The PDK used here is ASAP7 with modified .lib files: the timing, capacitance and power values were changed, while the .lef, .gds and wire RC files are unchanged. All results below are for the modified .lib, and differ from what the original PDK gives.

--- src/rtl/prod_accum.sv ---
// Sums a group of unsigned 16-bit products (LEN beats or up to in_last); result valid the cycle after the last beat.
// Input stalls while a result is held; PROD_ACCUM_SAT_EN selects saturating instead of wrapping overflow.
module prod_accum #(
  parameter int ACC_W = 24,
  parameter int LEN   = 8
) (
  input  logic             clk,
  input  logic             rst,
  input  logic             in_valid,
  output logic             in_ready,
  input  logic [15:0]      prod_in,
  input  logic             in_last,
  output logic             out_valid,
  input  logic             out_ready,
  output logic [ACC_W-1:0] acc_out,
  output logic [7:0]       acc_cnt,
  output logic             ovf
);

  typedef enum logic [1:0] {IDLE, ACC, DONE} state_t;

  localparam logic [7:0]       LEN_C   = 8'(LEN);
  localparam logic [ACC_W-1:0] ACC_MAX = '1;

  state_t           state, state_nxt;
  logic [ACC_W-1:0] acc, acc_nxt;
  logic [7:0]       cnt, cnt_nxt;
  logic             ovf_q, ovf_nxt;

  logic [ACC_W:0]   sum;
  logic [7:0]       cnt_inc;
  logic             beat;
  logic             grp_end;

  assign in_ready  = (state != DONE);
  assign out_valid = (state == DONE);
  assign beat      = in_valid && in_ready;

  // acc is zero in IDLE, so the first beat uses the same adder path as later beats.
  assign sum     = {1'b0, acc} + (ACC_W+1)'(prod_in);
  assign cnt_inc = cnt + 8'd1;
  assign grp_end = (cnt_inc == LEN_C) || in_last;

  always_comb begin
    state_nxt = state;
    acc_nxt   = acc;
    cnt_nxt   = cnt;
    ovf_nxt   = ovf_q;
    case (state)
      IDLE, ACC: begin
        if (beat) begin
          cnt_nxt = cnt_inc;
          ovf_nxt = ovf_q | sum[ACC_W];
`ifdef PROD_ACCUM_SAT_EN
          // Once clamped, the sum stays at full scale for the rest of the group.
          acc_nxt = (ovf_q || sum[ACC_W]) ? ACC_MAX : sum[ACC_W-1:0];
`else
          acc_nxt = sum[ACC_W-1:0];
`endif
          state_nxt = grp_end ? DONE : ACC;
        end
      end
      DONE: begin
        if (out_ready) begin
          state_nxt = IDLE;
          acc_nxt   = '0;
          cnt_nxt   = '0;
          ovf_nxt   = 1'b0;
        end
      end
      default: begin
        state_nxt = IDLE;
        acc_nxt   = '0;
        cnt_nxt   = '0;
        ovf_nxt   = 1'b0;
      end
    endcase
  end

  always_ff @(posedge clk or posedge rst) begin
    if (rst) begin
      state <= IDLE;
      acc   <= '0;
      cnt   <= '0;
      ovf_q <= 1'b0;
    end else begin
      state <= state_nxt;
      acc   <= acc_nxt;
      cnt   <= cnt_nxt;
      ovf_q <= ovf_nxt;
    end
  end

  assign acc_out = acc;
  assign acc_cnt = cnt;
  assign ovf     = ovf_q;

endmodule

--- config.mk ---
export PLATFORM = asap7
export DESIGN_NAME = prod_accum
export DESIGN_NICKNAME = d
export VERILOG_FILES = /design/src/rtl/prod_accum.sv
export SDC_FILE = /design/constraint.sdc
export NUM_CORES = 1
export LEC_CHECK = 0
export ABC_AREA = 0
export BUFFER_PORTS_ARGS = -buffer_cell BUFx4_ASAP7_75t_R
export CORE_ASPECT_RATIO = 0.5
export CORE_UTILIZATION = 34
export CORNER = WC
export CTS_BUF_LIST = BUFx4_ASAP7_75t_R BUFx8_ASAP7_75t_R
export CTS_CLUSTER_DIAMETER = 50
export CTS_CLUSTER_SIZE = 14
export DETAILED_ROUTE_END_ITERATION = 12
export HOLD_SLACK_MARGIN = 12.0
export PLACE_DENSITY = 0.63
export SLEW_MARGIN = 0
export SYNTH_ARGS = -nofsm -noshare
export SYNTH_HDL_FRONTEND = slang
export SYNTH_SLANG_ARGS = --single-unit
export WC_NLDM_LIB_FILES = /design/modified/asap7sc7p5t_AO_RVT_SS_nldm_211120.lib /design/modified/asap7sc7p5t_INVBUF_RVT_SS_nldm_220122.lib /design/modified/asap7sc7p5t_OA_RVT_SS_nldm_211120.lib /design/modified/asap7sc7p5t_SIMPLE_RVT_SS_nldm_211120.lib /design/modified/asap7sc7p5t_SEQ_RVT_SS_nldm_220123.lib
--- constraint.sdc ---
# times in ps, capacitances in fF
create_clock -name clk -period 920 [get_ports clk]
set_input_delay 184 -clock clk [delete_from_list [all_inputs] [get_ports clk]]
set_output_delay 184 -clock clk [all_outputs]
set_load 2 [all_outputs]
--- asap7_excerpts/config.mk ---
# From asap7/config.mk (excerpt)
# The design's config.mk overrides what is set with ?=.
export DONT_USE_CELLS          = *x1p*_ASAP7* *xp*_ASAP7*
export DONT_USE_CELLS          += SDF* ICG*
export MIN_ROUTING_LAYER       ?= M2
export MIN_CLK_ROUTING_LAYER   ?= M4
export MAX_ROUTING_LAYER       ?= M7
--- asap7_excerpts/tech.lef ---
# From asap7/lef/asap7_tech_1x_201209.lef (excerpt)
LAYER M1
  TYPE ROUTING ;
  DIRECTION VERTICAL ;
  PITCH 0.036 ;
  WIDTH 0.018 ;
END M1
LAYER M2
  TYPE ROUTING ;
  DIRECTION HORIZONTAL ;
  WIDTH 0.018 ;
  PITCH 0.045 0.036 ;
END M2
LAYER M3
  TYPE ROUTING ;
  DIRECTION VERTICAL ;
  PITCH 0.036 ;
  WIDTH 0.018 ;
END M3
LAYER M4
  TYPE ROUTING ;
  DIRECTION HORIZONTAL ;
  PITCH 0.048 ;
  WIDTH 0.024 ;
END M4
LAYER M5
  TYPE ROUTING ;
  DIRECTION VERTICAL ;
  PITCH 0.048 ;
  WIDTH 0.024 ;
END M5
LAYER M6
  TYPE ROUTING ;
  DIRECTION HORIZONTAL ;
  PITCH 0.064 ;
  WIDTH 0.032 ;
END M6
LAYER M7
  TYPE ROUTING ;
  DIRECTION VERTICAL ;
  PITCH 0.064 ;
  WIDTH 0.032 ;
  TYPE ROUTING ;
  DIRECTION VERTICAL ;
END M7
# From asap7/lef/asap7sc7p5t_28_R_1x_220121a.lef (excerpt)
SITE asap7sc7p5t
  CLASS CORE ;
  SIZE 0.054 BY 0.270 ;
END asap7sc7p5t
--- asap7_excerpts/setRC.tcl ---
# From asap7/setRC.tcl (excerpt)
# Resistance in kohm and capacitance in fF, per um of wire. Final timing uses extracted values instead.
set_layer_rc -layer M2 -resistance 4.62311E-02 -capacitance 1.84542E-01
set_layer_rc -layer M3 -resistance 3.63251E-02 -capacitance 1.53955E-01
set_layer_rc -layer M4 -resistance 2.03083E-02 -capacitance 1.89434E-01
set_layer_rc -layer M5 -resistance 1.93005E-02 -capacitance 1.71593E-01
set_layer_rc -layer M6 -resistance 1.18619E-02 -capacitance 1.76146E-01
set_layer_rc -layer M7 -resistance 1.25311E-02 -capacitance 1.47030E-01
set_wire_rc -signal -resistance 3.23151E-02 -capacitance 1.73323E-01
set_wire_rc -clock -resistance 5.13971E-02 -capacitance 1.44549E-01
--- asap7_excerpts/modified/cells.lib ---
/* modified .lib: these are not the original PDK's values */
/* Excerpt of the modified library that the flow read. Cells: for some kinds of gate, the type with
   the most instances after synthesis (run 1). Some cells of the worst setup path after layout (run
   1) are included. Some of that path's arcs have their delay table, with only the index points near
   the path's slews and loads. Of an arc's conditions, only those that set its delay on the path are
   kept. Further tables are examples, with their first few index points only. All files have the
   units and conditions of the first. Other cells, attributes and tables are omitted. */
/* /design/modified/asap7sc7p5t_AO_RVT_SS_nldm_211120.lib (modified) */
library (asap7sc7p5t_AO_RVT_SS_nldm_211120) {
  delay_model : table_lookup;
  capacitive_load_unit (1,ff);
  leakage_power_unit : "1pW";
  time_unit : "1ps";
  voltage_unit : "1V";
  nom_voltage : 0.63;
  lu_table_template (delay_template_7x7_x1) {
    variable_1 : input_net_transition;
    variable_2 : total_output_net_capacitance;
  }
  power_lut_template (power_template_7x7_x1) {
    variable_1 : input_transition_time;
    variable_2 : total_output_net_capacitance;
  }
  cell (AO21x1_ASAP7_75t_R) {
    area : 0.08748;
    leakage_power () {
      value : 1866.82;
    }
    pin (Y) {
      direction : output;
      function : "(A1 * A2) + (B)";
      timing () {
        related_pin : "A1";
        timing_sense : positive_unate;
        timing_type : combinational;
        cell_rise (delay_template_7x7_x1) {
          index_1 ("5, 10");
          index_2 ("0.72, 1.44, 2.88");
          values ( \
            "34.5879, 41.9479, 55.508", \
            "36.3578, 43.7223, 57.2804" \
          );
        }
      }
      internal_power () {
        related_pin : "B";
        when : "(!A1 * !A2)";
        rise_power (power_template_7x7_x1) {
          index_1 ("5, 10, 20");
          index_2 ("0.72, 1.44");
          values ( \
            "0.075962, 0.0784539", \
            "0.0737616, 0.07635", \
            "0.069716, 0.0720062" \
          );
        }
      }
    }
    pin (A1) {
      direction : input;
      capacitance : 0.514506;
      rise_capacitance : 0.514506;
      fall_capacitance : 0.50706;
    }
    pin (A2) {
      direction : input;
      capacitance : 0.528252;
      rise_capacitance : 0.528014;
      fall_capacitance : 0.528252;
    }
    pin (B) {
      direction : input;
      capacitance : 0.529141;
      rise_capacitance : 0.525341;
      fall_capacitance : 0.529141;
    }
  }
}
/* /design/modified/asap7sc7p5t_INVBUF_RVT_SS_nldm_220122.lib (modified) */
library (asap7sc7p5t_INVBUF_RVT_SS_nldm_211120) {
  lu_table_template (delay_template_7x7_x1) {
    variable_1 : input_net_transition;
    variable_2 : total_output_net_capacitance;
  }
  cell (BUFx2_ASAP7_75t_R) {
    area : 0.0729;
    leakage_power () {
      value : 2998.58;
    }
    pin (Y) {
      direction : output;
      function : "A";
      timing () {
        related_pin : "A";
        timing_sense : positive_unate;
        timing_type : combinational;
        cell_rise (delay_template_7x7_x1) {
          index_1 ("5, 10, 20");
          index_2 ("1.44, 2.88");
          values ( \
            "26.6037, 32.3782", \
            "28.6716, 34.4719", \
            "32.5877, 38.3357" \
          );
        }
      }
    }
    pin (A) {
      direction : input;
      capacitance : 0.52676;
      rise_capacitance : 0.52676;
      fall_capacitance : 0.52663;
    }
  }
  cell (INVx1_ASAP7_75t_R) {
    area : 0.04374;
    leakage_power () {
      value : 1159.74;
    }
    pin (Y) {
      direction : output;
      function : "!A";
      timing () {
        related_pin : "A";
        timing_sense : negative_unate;
        timing_type : combinational;
        cell_rise (delay_template_7x7_x1) {
          index_1 ("5, 10, 20");
          index_2 ("0.72, 1.44, 2.88");
          values ( \
            "9.24051, 13.5997, 22.2072", \
            "10.8861, 15.2753, 23.8927", \
            "14.1453, 18.6268, 27.2635" \
          );
        }
      }
    }
    pin (A) {
      direction : input;
      capacitance : 0.526677;
      rise_capacitance : 0.526677;
      fall_capacitance : 0.526082;
    }
  }
}
/* /design/modified/asap7sc7p5t_OA_RVT_SS_nldm_211120.lib (modified) */
library (asap7sc7p5t_OA_RVT_SS_nldm_211120) {
  lu_table_template (delay_template_7x7_x1) {
    variable_1 : input_net_transition;
    variable_2 : total_output_net_capacitance;
  }
  cell (OA211x2_ASAP7_75t_R) {
    area : 0.11664;
    leakage_power () {
      value : 2536.53;
    }
    pin (Y) {
      direction : output;
      function : "(A1 * B * C) + (A2 * B * C)";
      timing () {
        related_pin : "A1";
        timing_sense : positive_unate;
        timing_type : combinational;
        cell_rise (delay_template_7x7_x1) {
          index_1 ("5, 10");
          index_2 ("1.44, 2.88, 5.76");
          values ( \
            "45.4007, 53.2301, 66.3359", \
            "47.0657, 54.8759, 67.9975" \
          );
        }
      }
    }
    pin (A1) {
      direction : input;
      capacitance : 0.443468;
      rise_capacitance : 0.441053;
      fall_capacitance : 0.443468;
    }
    pin (A2) {
      direction : input;
      capacitance : 0.471775;
      rise_capacitance : 0.471775;
      fall_capacitance : 0.471334;
    }
    pin (B) {
      direction : input;
      capacitance : 0.357643;
      rise_capacitance : 0.357643;
      fall_capacitance : 0.352736;
    }
    pin (C) {
      direction : input;
      capacitance : 0.367653;
      rise_capacitance : 0.367653;
      fall_capacitance : 0.360904;
    }
  }
}
/* /design/modified/asap7sc7p5t_SIMPLE_RVT_SS_nldm_211120.lib (modified) */
library (asap7sc7p5t_SIMPLE_RVT_SS_nldm_211120) {
  lu_table_template (delay_template_7x7_x1) {
    variable_1 : input_net_transition;
    variable_2 : total_output_net_capacitance;
  }
  power_lut_template (power_template_7x7_x1) {
    variable_1 : input_transition_time;
    variable_2 : total_output_net_capacitance;
  }
  cell (AND2x2_ASAP7_75t_R) {
    area : 0.08748;
    leakage_power () {
      value : 2574.64;
    }
    pin (Y) {
      direction : output;
      function : "(A * B)";
      timing () {
        related_pin : "B";
        timing_sense : positive_unate;
        timing_type : combinational;
        cell_rise (delay_template_7x7_x1) {
          index_1 ("20, 40");
          index_2 ("1.44, 2.88");
          values ( \
            "30.8907, 36.2172", \
            "36.8052, 42.11" \
          );
        }
      }
      internal_power () {
        related_pin : "B";
        rise_power (power_template_7x7_x1) {
          index_1 ("5, 10");
          index_2 ("1.44, 2.88, 5.76");
          values ( \
            "0.122186, 0.12751, 0.132238", \
            "0.120692, 0.125663, 0.130521" \
          );
        }
      }
    }
    pin (A) {
      direction : input;
      capacitance : 0.357997;
      rise_capacitance : 0.357997;
      fall_capacitance : 0.349723;
    }
    pin (B) {
      direction : input;
      capacitance : 0.39231;
      rise_capacitance : 0.39191;
      fall_capacitance : 0.39231;
    }
  }
  cell (MAJx2_ASAP7_75t_R) {
    area : 0.13122;
    leakage_power () {
      value : 3713.1;
    }
    pin (Y) {
      direction : output;
      function : "(A * B) + (A * C) + (B * C)";
      timing () {
        related_pin : "A";
        timing_sense : positive_unate;
        timing_type : combinational;
        cell_rise (delay_template_7x7_x1) {
          index_1 ("5, 10");
          index_2 ("1.44, 2.88, 5.76");
          values ( \
            "42.8085, 50.7593, 64.5278", \
            "44.8678, 52.7965, 66.5817" \
          );
        }
      }
    }
    pin (A) {
      direction : input;
      capacitance : 0.483616;
      rise_capacitance : 0.483367;
      fall_capacitance : 0.483616;
    }
    pin (B) {
      direction : input;
      capacitance : 0.91022;
      rise_capacitance : 0.902912;
      fall_capacitance : 0.91022;
    }
    pin (C) {
      direction : input;
      capacitance : 0.76788;
      rise_capacitance : 0.76788;
      fall_capacitance : 0.766395;
    }
  }
  cell (NAND2x1_ASAP7_75t_R) {
    area : 0.08748;
    leakage_power () {
      value : 1336.07;
    }
    pin (Y) {
      direction : output;
      function : "(!A) + (!B)";
      timing () {
        related_pin : "A";
        timing_sense : negative_unate;
        timing_type : combinational;
        cell_rise (delay_template_7x7_x1) {
          index_1 ("40, 80, 160");
          index_2 ("2.88, 5.76");
          values ( \
            "52.2256, 74.8375", \
            "69.8409, 93.8526", \
            "95.0227, 127.605" \
          );
        }
      }
    }
    pin (A) {
      direction : input;
      capacitance : 0.721421;
      rise_capacitance : 0.721421;
      fall_capacitance : 0.696088;
    }
    pin (B) {
      direction : input;
      capacitance : 0.721066;
      rise_capacitance : 0.720995;
      fall_capacitance : 0.721066;
    }
  }
  cell (NOR2x1_ASAP7_75t_R) {
    area : 0.08748;
    leakage_power () {
      value : 1812.39;
    }
    pin (Y) {
      direction : output;
      function : "(!A * !B)";
      timing () {
        related_pin : "A";
        timing_sense : negative_unate;
        timing_type : combinational;
        cell_rise (delay_template_7x7_x1) {
          index_1 ("5, 10");
          index_2 ("0.72, 1.44, 2.88");
          values ( \
            "18.5465, 24.7311, 36.9654", \
            "20.7171, 26.9477, 39.2322" \
          );
        }
      }
    }
    pin (A) {
      direction : input;
      capacitance : 0.799174;
      rise_capacitance : 0.776128;
      fall_capacitance : 0.799174;
    }
    pin (B) {
      direction : input;
      capacitance : 0.812306;
      rise_capacitance : 0.812306;
      fall_capacitance : 0.810841;
    }
  }
  cell (OR3x1_ASAP7_75t_R) {
    area : 0.08748;
    leakage_power () {
      value : 1886.73;
    }
    pin (Y) {
      direction : output;
      function : "(A) + (B) + (C)";
      timing () {
        related_pin : "B";
        timing_sense : positive_unate;
        timing_type : combinational;
        cell_fall (delay_template_7x7_x1) {
          index_1 ("80, 160");
          index_2 ("0.72, 1.44, 2.88, 5.76");
          values ( \
            "81.6081, 89.783, 103.006, 125.233", \
            "96.9377, 105.527, 119.2, 142.088" \
          );
        }
      }
      timing () {
        related_pin : "C";
        timing_sense : positive_unate;
        timing_type : combinational;
        cell_fall (delay_template_7x7_x1) {
          index_1 ("40, 80");
          index_2 ("1.44, 2.88, 5.76");
          values ( \
            "78.7758, 91.5524, 113.589", \
            "87.4602, 100.548, 122.797" \
          );
        }
      }
    }
    pin (A) {
      direction : input;
      capacitance : 0.395409;
      rise_capacitance : 0.395409;
      fall_capacitance : 0.394876;
    }
    pin (B) {
      direction : input;
      capacitance : 0.36785;
      rise_capacitance : 0.363102;
      fall_capacitance : 0.36785;
    }
    pin (C) {
      direction : input;
      capacitance : 0.368225;
      rise_capacitance : 0.361793;
      fall_capacitance : 0.368225;
    }
  }
  cell (TIEHIx1_ASAP7_75t_R) {
    area : 0.04374;
    leakage_power () {
      value : 0.959242;
    }
    pin (H) {
      direction : output;
      function : "1";
    }
  }
  cell (XNOR2x2_ASAP7_75t_R) {
    area : 0.16038;
    leakage_power () {
      value : 4755.94;
    }
    pin (Y) {
      direction : output;
      function : "(A * B) + (!A * !B)";
      timing () {
        related_pin : "B";
        timing_sense : negative_unate;
        timing_type : combinational;
        when : "!A";
        cell_rise (delay_template_7x7_x1) {
          index_1 ("40, 80");
          index_2 ("1.44, 2.88, 5.76");
          values ( \
            "83.8485, 92.2298, 107.872", \
            "96.3398, 104.697, 120.111" \
          );
        }
      }
    }
    pin (A) {
      direction : input;
      capacitance : 0.784906;
      rise_capacitance : 0.784198;
      fall_capacitance : 0.784906;
    }
    pin (B) {
      direction : input;
      capacitance : 0.747148;
      rise_capacitance : 0.747148;
      fall_capacitance : 0.673074;
    }
  }
}
/* /design/modified/asap7sc7p5t_SEQ_RVT_SS_nldm_220123.lib (modified) */
library (asap7sc7p5t_SEQ_RVT_SS_nldm_220123) {
  lu_table_template (delay_template_7x7) {
    variable_1 : input_net_transition;
    variable_2 : total_output_net_capacitance;
  }
  power_lut_template (passive_power_template_7x1) {
    variable_1 : input_transition_time;
  }
  cell (DFFASRHQNx1_ASAP7_75t_R) {
    area : 0.37908;
    leakage_power () {
      value : 5365.88;
    }
    pin (QN) {
      direction : output;
      function : "IQN";
      timing () {
        related_pin : "CLK";
        timing_sense : non_unate;
        timing_type : rising_edge;
        cell_fall (delay_template_7x7) {
          index_1 ("40, 80");
          index_2 ("5.76, 11.52, 23.04, 46.08");
          values ( \
            "124.559, 154.331, 207.237, 309.345", \
            "134.636, 164.413, 217.272, 319.272" \
          );
        }
      }
    }
    pin (CLK) {
      direction : input;
      capacitance : 0.416623;
      rise_capacitance : 0.416623;
      fall_capacitance : 0.41606;
      internal_power () {
        when : "(!D * !RESETN * !SETN * !QN)";
        rise_power (passive_power_template_7x1) {
          index_1 ("5, 10");
          values ( \
            "0.169814, 0.168557" \
          );
        }
      }
    }
    pin (D) {
      direction : input;
      capacitance : 0.506699;
      rise_capacitance : 0.506699;
      fall_capacitance : 0.500825;
    }
    pin (RESETN) {
      direction : input;
      capacitance : 0.675864;
      rise_capacitance : 0.675864;
      fall_capacitance : 0.673023;
    }
    pin (SETN) {
      direction : input;
      capacitance : 0.985354;
      rise_capacitance : 0.985354;
      fall_capacitance : 0.984864;
    }
    ff (IQN,IQNN) {
      clear : "!SETN";
      clocked_on : "CLK";
      next_state : "!D";
      preset : "!RESETN";
    }
  }
}
(results with the modified .lib)
# --- Cells and area after synthesis (run 1), for the excerpt's cell types ---
synth_cell_usage:
  columns: ["cell", "n", "total_area_um2"]
  rows:
  - ["INVx1", 43, 1.881]
  - ["DFFASRHQNx1", 35, 13.268]
  - ["AND2x2", 33, 2.887]
  - ["AO21x1", 28, 2.449]
  - ["OR3x1", 17, 1.487]
  - ["BUFx2", 17, 1.239]
  - ["XNOR2x2", 15, 2.406]
  - ["OA211x2", 15, 1.750]
  - ["NAND2x1", 14, 1.225]
  - ["MAJx2", 5, 0.656]
  - ["NOR2x1", 5, 0.437]
  - ["TIEHIx1", 1, 0.044]
  - ["types not in the excerpt (31)", 127, 14.828]
  - ["all cells", 355, 44.556]

# --- Worst setup path after layout (run 1), arc by arc ---
# Loads are pin plus wire capacitance. Wire resistance can move a delay away from a plain table lookup.
layout_launch:
  kind: "register -> register"
  launch_clock_arrival_ps: 91.2
layout_arcs:
  columns: ["cell", "pins", "edge_in_out", "wire_delay_in_ps", "input_slew_ps", "fanout", "output_load_fF", "cell_delay_ps"]
  rows:
  - ["DFFASRHQNx1", "CLK->QN", "rise->fall", 0.0, 43.5, 21, 14.10, 164.6]
  - ["NAND2x1", "A->Y", "fall->rise", 2.6, 158.7, 4, 3.07, 96.6]
  - ["NAND2x1", "A->Y", "rise->fall", 0.3, 110.2, 12, 10.86, 101.0]
  - ["OR3x1", "B->Y", "fall->fall", 0.5, 149.9, 4, 2.43, 112.8]
  - ["OR3x1", "C->Y", "fall->fall", 0.3, 56.2, 4, 2.63, 92.8]
  - ["XNOR2x2", "B->Y", "fall->rise", 0.2, 55.2, 1, 0.41, 82.6]
  - ["AND2x2", "B->Y", "rise->rise", 0.0, 22.4, 1, 0.55, 28.3]
layout_path_end:
  arrival_ps: 773.9
  required_time_ps: 992.6
  path_slack_ps: 218.8

(results with the modified .lib)
==> impl_metrics.csv, run 1 <==
group,metric,value,unit
power,p_seq_share,23.4,%
final_layout,drive_gt1_share,40.8,%
outcome,outcome,"finished, final reports clean",
worst_setup_path,cp-start-kind,"flop",
sta,finalHoldViolations,0,
yosys,synth_warnings,1,
floorplanning,ios,56,
cts,path_clk_slew,43,ps
cts,clock-sinks,35,
grt,grt_pass1_vias,3154,
final_layout,multiInputGateArea,27.4,µm²
final_layout,fillers,663,
worst_setup_path,worstPathArrival,774,ps
worst_hold_path,hold_depth,1,
cts,postCtsSetupRepairBufs,0,
cts,cts_resized,0,
sta,slew_headroom,28.8,%
power,swShare,44.9,%
route,wl_per_cell,2.03,µm
sta,period_minus_slack,701,ps
floorplanning,start_util,35.2,%
cts,cts_tree,"built",
worst_setup_path,reg2reg_setup_slack,219,ps
floorplanning,core-area,126,µm²
cts,htreeDepth,2,
power,vdd_ir_drop_max,828,µV
yosys,async_flop_share,100,%
power,leakage,799,nW
final_layout,area_growth,18.4,%
placement,io_buffer_count,55,
worst_setup_path,path_max_fanout,21,
cts,clockBufferDepth,2,
grt,grt_max_degree,36,
sta,rsz0062_at_grt,"no",
cts,numCtsBuffers,5,
route,drc_errors,0,
cts,clock_latency,92,ps
yosys,ys_seq_area_share,29.8,%
placement,gp_congestion,0.582,
cts,root_buffer,"BUFx4",
power,pwr-share-clk,10.3,%
yosys,syn_inst,355,
sta,skew,6.87,ps
yosys,syn_area,44.6,µm²
route,drtIter0Drc,93,
route,wl,998,µm
sta,finalSetupViolCount,0,
route,post_drt_via_cell_ratio,7.28,
route,drtPass1Iterations,4,
sta,whs,80.3,ps
grt,grt_remaining_overflow,0,
worst_hold_path,worstHoldStart,"ovf",
yosys,post-synth-top-area-cell,"DFFASRHQNx1",
yosys,synthTopCellsByCount,"43 x INVx1, 35 x DFFASRHQNx1, 33 x AND2x2",
power,p_int,0.000116,W
yosys,synth-main-ff-cell,"DFFASRHQNx1",
route,vias,3584,
grt,grt_pass1_wl,1.56,mm
yosys,yosysMostFrequentCell,"INVx1",
worst_setup_path,r2r_start,"state[1]",
worst_setup_path,required,993,ps
worst_setup_path,setup.worst_path.class,"flop to flop",
grt,grt_usage,6.64,%
worst_setup_path,reg2regPathDepth,6,
sta,finalMaxSlewViolations,0,
sta,fin_crit_sh,76.2,%
worst_setup_path,regToRegEndpoint,"acc_cnt[6]",
yosys,ys_types,43,
final_layout,antenna_cells,0,
sta,tightest_slew,228,ps
run,drv_cap,0,
power,p_per_area,4020,nW/µm²
yosys,synth-seq-cells,35,
yosys,avgSynthCellArea,0.126,µm²
sta,fmax,1430,MHz
final_layout,regArea,13.3,µm²
power,p_sw,0.0000952,W
sta,setup_tns,0,ps
power,p_comb_share,66.3,%
placement,hpwl,763,µm
final_layout,fin_nets,455,
yosys,synth.area.top_cells,"DFFASRHQNx1 30%, AND2x2 6.5%, AO21x1 5.5%",
cts,ctsHoldBuffers,0,
worst_hold_path,min_path_type,"flop to flop",
route,postRouteAntennaNets,0,
floorplanning,die_y,10.1,µm
floorplanning,die-area,184,µm²
floorplanning,fp.dieW,18.2,µm
worst_setup_path,cp-end-kind,"flop",
worst_hold_path,min_to,"ovf",
floorplanning,rows,29,
yosys,synth_top_area_share,29.8,%
[power groups by stage]
| stage | Clock [W] | Sequential [W] | Combinational [W] |
|---|---|---|---|
| after floorplan | 0 | 0.0000476 | 0.000115 |
| after global routing | 0.0000233 | 0.0000508 | 0.000148 |
| final | 0.0000218 | 0.0000496 | 0.000141 |
| after CTS | 0.0000225 | 0.0000496 | 0.000141 |
| after detailed placement | 0 | 0.0000503 | 0.000141 |
| after global placement | 0 | 0.0000500 | 0.000140 |
[kinds of logic after synthesis]
| logic type | synth area share (%) |
|---|---|
| and+or+nand+nor | 24.6 |
| AOI/OAI and AO/OA | 26.3 |
| DFF | 29.8 |
| xor gates and xnor gates | 8.77 |
| adders and majority gates | 1.93 |
| other | 0.0982 |
| buffers and inverters | 8.54 |
[worst max-delay path: stages (launching register included)]
cell and delay, ps:
DFFASRHQNx1 165, NAND2x1 97, NAND2x1 101, OR3x1 113, OR3x1 93, XNOR2x2 83, AND2x2 28
[cells in the final DEF, fill, tap and decap left out, drive strengths merged]
| cell type | Yosys | layout |
|---|---|---|
| AND2 | 33 | 33 |
| AND3 | 21 | 21 |
| AND4 | 6 | 6 |
| AND5 | 3 | 3 |
| AO21 | 30 | 30 |
| AO211 | 1 | 1 |
| AO22 | 7 | 7 |
| AO221 | 5 | 5 |
| AO31 | 1 | 1 |
| AO32 | 3 | 3 |
| AOI21 | 2 | 2 |
| AOI211 | 4 | 4 |
| AOI221 | 1 | 1 |
| BUF | 19 | 61 |
| DFFASRHQN | 35 | 35 |
| FA | 1 | 1 |
| INV | 50 | 53 |
| MAJ | 5 | 5 |
| NAND2 | 14 | 14 |
| NAND3 | 2 | 2 |
| NOR2 | 5 | 5 |
| NOR3 | 1 | 1 |
| OA21 | 15 | 15 |
| OA211 | 15 | 15 |
| OA22 | 2 | 2 |
| OA222 | 1 | 1 |
| OAI21 | 12 | 12 |
| OAI22 | 2 | 2 |
| OR2 | 8 | 8 |
| OR3 | 17 | 17 |
| OR4 | 8 | 8 |
| OR5 | 1 | 1 |
| TIEHI | 1 | 35 |
| XNOR2 | 19 | 19 |
| XOR2 | 5 | 5 |
[state kept, by name, summed over array words and instances, names as in the netlist]
name,count
acc_cnt,8
ovf,1
state,2
acc_out,24
[worst max-delay path by stage]
stage	startpoint	end	slack, ps
6_report	state[1]	acc_cnt[6]	219
5_1_grt	state[1]	acc_cnt[6]	201
4_1_cts	state[1]	acc_cnt[6]	225
3_5_place_dp	prod_in[5]	acc_out[13]	136
3_3_place_gp	prod_in[5]	acc_out[13]	144
2_1_floorplan	prod_in[0]	acc_out[16]	188
[per-stage QoR]
| step | util (%) | setup slack [ps] | std cells | power, W | instance area, µm² |
|---|---|---|---|---|---|
| detailed placement | 41.1 | 136 | 484 | 0.000191 | 52.0 |
| CTS | 41.7 | 225 | 492 | 0.000213 | 52.8 |
| floorplan | - | 188 | 389 | 0.000163 | 46.0 |
| global placement | 41.1 | 144 | 484 | 0.000190 | 52.0 |
| finish | 41.7 | 219 | 492 | 0.000212 | 52.8 |
| global route | 41.7 | 201 | 492 | 0.000222 | 52.8 |
[metal layers]
metal  wire [µm]  vias up  global-route usage (%)  share of wire [%]
M1             -     1346                       -                  -
M2           429     2006                    16.5                 43
M3           457      185                    12.3                 46
M4            77       47                    1.89                7.7
M5            33        0                    1.73                3.3
M6             0        0                       0                  0
M7             0        -                       0                  0
[area by class of cell]
class	instances	share of cell area, %
tie cells	35	2.90
multi-input cells	250	52.0
repair buffers	56	10.8
clock inverters	3	0.553
inverters	50	4.45
clock buffers	5	0.967
flip-flops and latches	35	25.1
well taps	58	3.21
No activity file was read; power rests on OpenSTA's default activity.
==> run 2: changes to the inputs <==
--- a/config.mk
+++ b/config.mk
@@ -5,7 +5,7 @@
 export SDC_FILE = /design/constraint.sdc
 export NUM_CORES = 1
 export LEC_CHECK = 0
-export ABC_AREA = 0
+export ABC_AREA = 1
 export BUFFER_PORTS_ARGS = -buffer_cell BUFx4_ASAP7_75t_R
 export CORE_ASPECT_RATIO = 0.5
 export CORE_UTILIZATION = 34
==> constraint.sdc (replaced) <==
# times in ps, capacitances in fF
create_clock -name clk -period 685 [get_ports clk]
set_input_delay 137 -clock clk [delete_from_list [all_inputs] [get_ports clk]]
set_output_delay 137 -clock clk [all_outputs]
set_load 2 [all_outputs]
(results with the modified .lib)
==> run 2 against run 1 <==
Against the previous run:
- critical path depth up 4
- final cell count grew 16%
- sequential power grew 35%
- clock power grew 35%
- design area grew 7.7%
- non-clock buffer count is 5 higher
- worst setup slack worse by 54 ps
- worst hold slack improved by 8.6 ps
- die area rose by 6.6%
- clock skew down 0.22 ps
==> impl_metrics.csv, run 2 <==
group,metric,value,unit
route,dr_wl_m4,57,µm
yosys,avgSynthCellArea,0.113,µm²
sta,setup_tns,0,ps
yosys,async_flop_share,100,%
grt,grt_pass1_vias,3292,
grt,grt_remaining_overflow,0,
final_layout,layout_commonest_cell,"INVx1",
cts,cts_tree,"built",
route,drtPass1Iterations,2,
worst_setup_path,crit_slowest_cell,"DFFASRHQNx1",
route,wl,940,µm
final_layout,antenna_cells,0,
cts,clock_latency,91,ps
yosys,synth-seq-cells,35,
floorplanning,start_util,35.5,%
final_layout,largest_reg_flops,24,
worst_setup_path,required,750,ps
sta,period_minus_slack,521,ps
placement,gp_congestion,0.560,
yosys,synth_comb_area_leader,"simple AND/OR/NAND/NOR gates",
run,drv_cap,0,
route,wl_m3,412,µm
power,leakage,839,nW
yosys,synth_top_area_share,27.6,%
route,post_drt_via_cell_ratio,6.25,
cts,numCtsBuffers,5,
cts,path_clk_slew,41,ps
worst_hold_path,worstHoldStart,"state[0]",
floorplanning,fp.dieW,18.8,µm
final_layout,drive_gt1_share,30.3,%
power,vdd_ir_drop_max,1270,µV
worst_setup_path,cp-end-kind,"flop",
sta,finalMaxSlewViolations,0,
power,p_per_area,5730,nW/µm²
route,postRouteAntennaNets,0,
worst_setup_path,cp-start-kind,"flop",
cts,ctsHoldBuffers,0,
sta,fmax,1920,MHz
cts,clockBufferDepth,2,
worst_setup_path,reg2reg_setup_slack,164,ps
worst_setup_path,cp_slowest_stage_delay,117,ps
grt,grt_max_degree,36,
cts,cts_resized,0,
worst_setup_path,regToRegEndpoint,"acc_out[16]",
grt,grt_pass1_wl,1.53,mm
final_layout,fillers,757,
yosys,yosysMostFrequentCell,"INVx1",
worst_hold_path,min_path_type,"flop to flop",
grt,grt_usage,5.98,%
floorplanning,rows,30,
yosys,synth-main-ff-cell,"DFFASRHQNx1",
worst_setup_path,reg2regPathDepth,10,
yosys,synth_compound_area_share,21.3,%
placement,hpwl,784,µm
route,drtIter0Drc,40,
route,vias,3573,
cts,postCtsSetupRepairBufs,0,
yosys,ys_types,34,
yosys,yosys.area_share.adder,0.425,%
cts,clock-sinks,35,
sta,fin_crit_sh,76.0,%
worst_setup_path,setup.worst_path.class,"flop to flop",
yosys,syn_area,48.1,µm²
sta,rsz0062_at_grt,"no",
floorplanning,die_y,10.4,µm
worst_hold_path,hold_depth,1,
yosys,synth_warnings,1,
yosys,syn_inst,425,
worst_setup_path,cp_cell_sequence,"NAND2x1, NAND2x2, NAND2x2, NOR2x2, NAND2x1, AND2x2, OAI21x1, INVx1, OA21x2, AND2x4",
sta,slew_headroom,30.2,%
cts,htreeDepth,2,
floorplanning,core-area,136,µm²
yosys,synth_xor_area_share,1.67,%
final_layout,area_growth,18.2,%
floorplanning,ios,56,
worst_setup_path,worstPathArrival,586,ps
outcome,outcome,"finished, final reports clean",
worst_setup_path,path_max_fanout,4,
yosys,ys_seq_area_share,27.6,%
final_layout,layout_common_cells,"76 x INVx1, 73 x NAND2x1, 60 x BUFx4",
route,wl_per_cell,1.64,µm
worst_setup_path,r2r_start,"acc_out[13]",
yosys,post-synth-top-area-cell,"DFFASRHQNx1",
sta,tightest_slew,223,ps
yosys,synthSimpleGateAreaFrac,36.4,%
yosys,synth.area.top_cells,"DFFASRHQNx1 28%, NAND2x1 13%, OAI21x1 13%",
worst_hold_path,min_to,"state[0]",
yosys,synthTopCellsByCount,"77 x INVx1, 73 x NAND2x1, 54 x OAI21x1",
final_layout,multiInputGateArea,28.7,µm²
floorplanning,die-area,196,µm²
sta,whs,88.9,ps
sta,finalHoldViolations,0,
placement,io_buffer_count,55,
route,drt-m2-wl,433,µm
route,drc_errors,0,
cts,root_buffer,"BUFx4",
final_layout,regArea,13.3,µm²
sta,skew,6.64,ps
sta,finalSetupViolCount,0,
final_layout,fin_nets,533,
## run 2: logic make-up (layout without fill, tap and decap cells)
logic type	after synthesis	count (layout)
AO/OA/AOI/OAI	88	88
XOR/XNOR	5	5
adder cells (fa/ha/maj)	1	1
buffers and inverters	113	166
flip-flops	35	35
other	1	35
AND/OR/NAND/NOR	182	182
## run 2: worst max-delay path, delay by kind of cell, from the launching register on
kind	cells	cell delay, ps
and+or+nand+nor	7	255
AOI/OAI and AO/OA	2	89
buffers and inverters	1	32
DFF	1	117
## run 2: worst max-delay path by stage
stage / start / end / slack [ps] / depth (start not counted)
CTS: acc_out[13] / acc_out[16] / 166 / 10
finish: acc_out[13] / acc_out[16] / 164 / 10
global route: acc_out[13] / acc_out[16] / 143 / 10
detailed placement: prod_in[0] / acc_out[17] / 106 / 11
global placement: prod_in[0] / acc_out[17] / 114 / 11
floorplan: prod_in[1] / acc_out[20] / 158 / 11
## run 2: cell type report
cell class	instances	area share [%]
Clock buffer	5	0.898
Clock inverter	3	0.513
Inverter	97	8.24
Multi-Input combinational cell	276	50.6
Sequential cell	35	23.4
Tap cell	60	3.08
Tie cell	35	2.70
Timing Repair Buffer	61	10.7
## run 2: power breakdown
part	internal, W	switching (W)	leakage [nW]
logic	0.0000943	0.000134	719
clock network	0.0000104	0.0000190	21.2
registers	0.0000505	0.0000164	98.8
total	0.000155	0.000169	839
## run 2: metal layers
metal  up-vias  GRT usage, %  part of all wire (%)
M1        1440             -                     -
M2        1948          14.8                    46
M3         139          10.9                    44
M4          46          1.75                   6.1
M5           0          1.73                   3.8
M6           0             0                     0
M7           -             0                     0
## run 2: metrics by stage
step	instances	setup WS [ps]	total power (W)	utilization [%]	area [µm²]
final	572	164	0.000325	41.9	56.8
after global routing	572	143	0.000343	41.9	56.8
after CTS	572	166	0.000328	41.9	56.8
after detailed placement	564	106	0.000299	41.3	56.0
after global placement	564	114	0.000297	41.3	56.0
after floorplan	459	158	0.000255	-	49.6
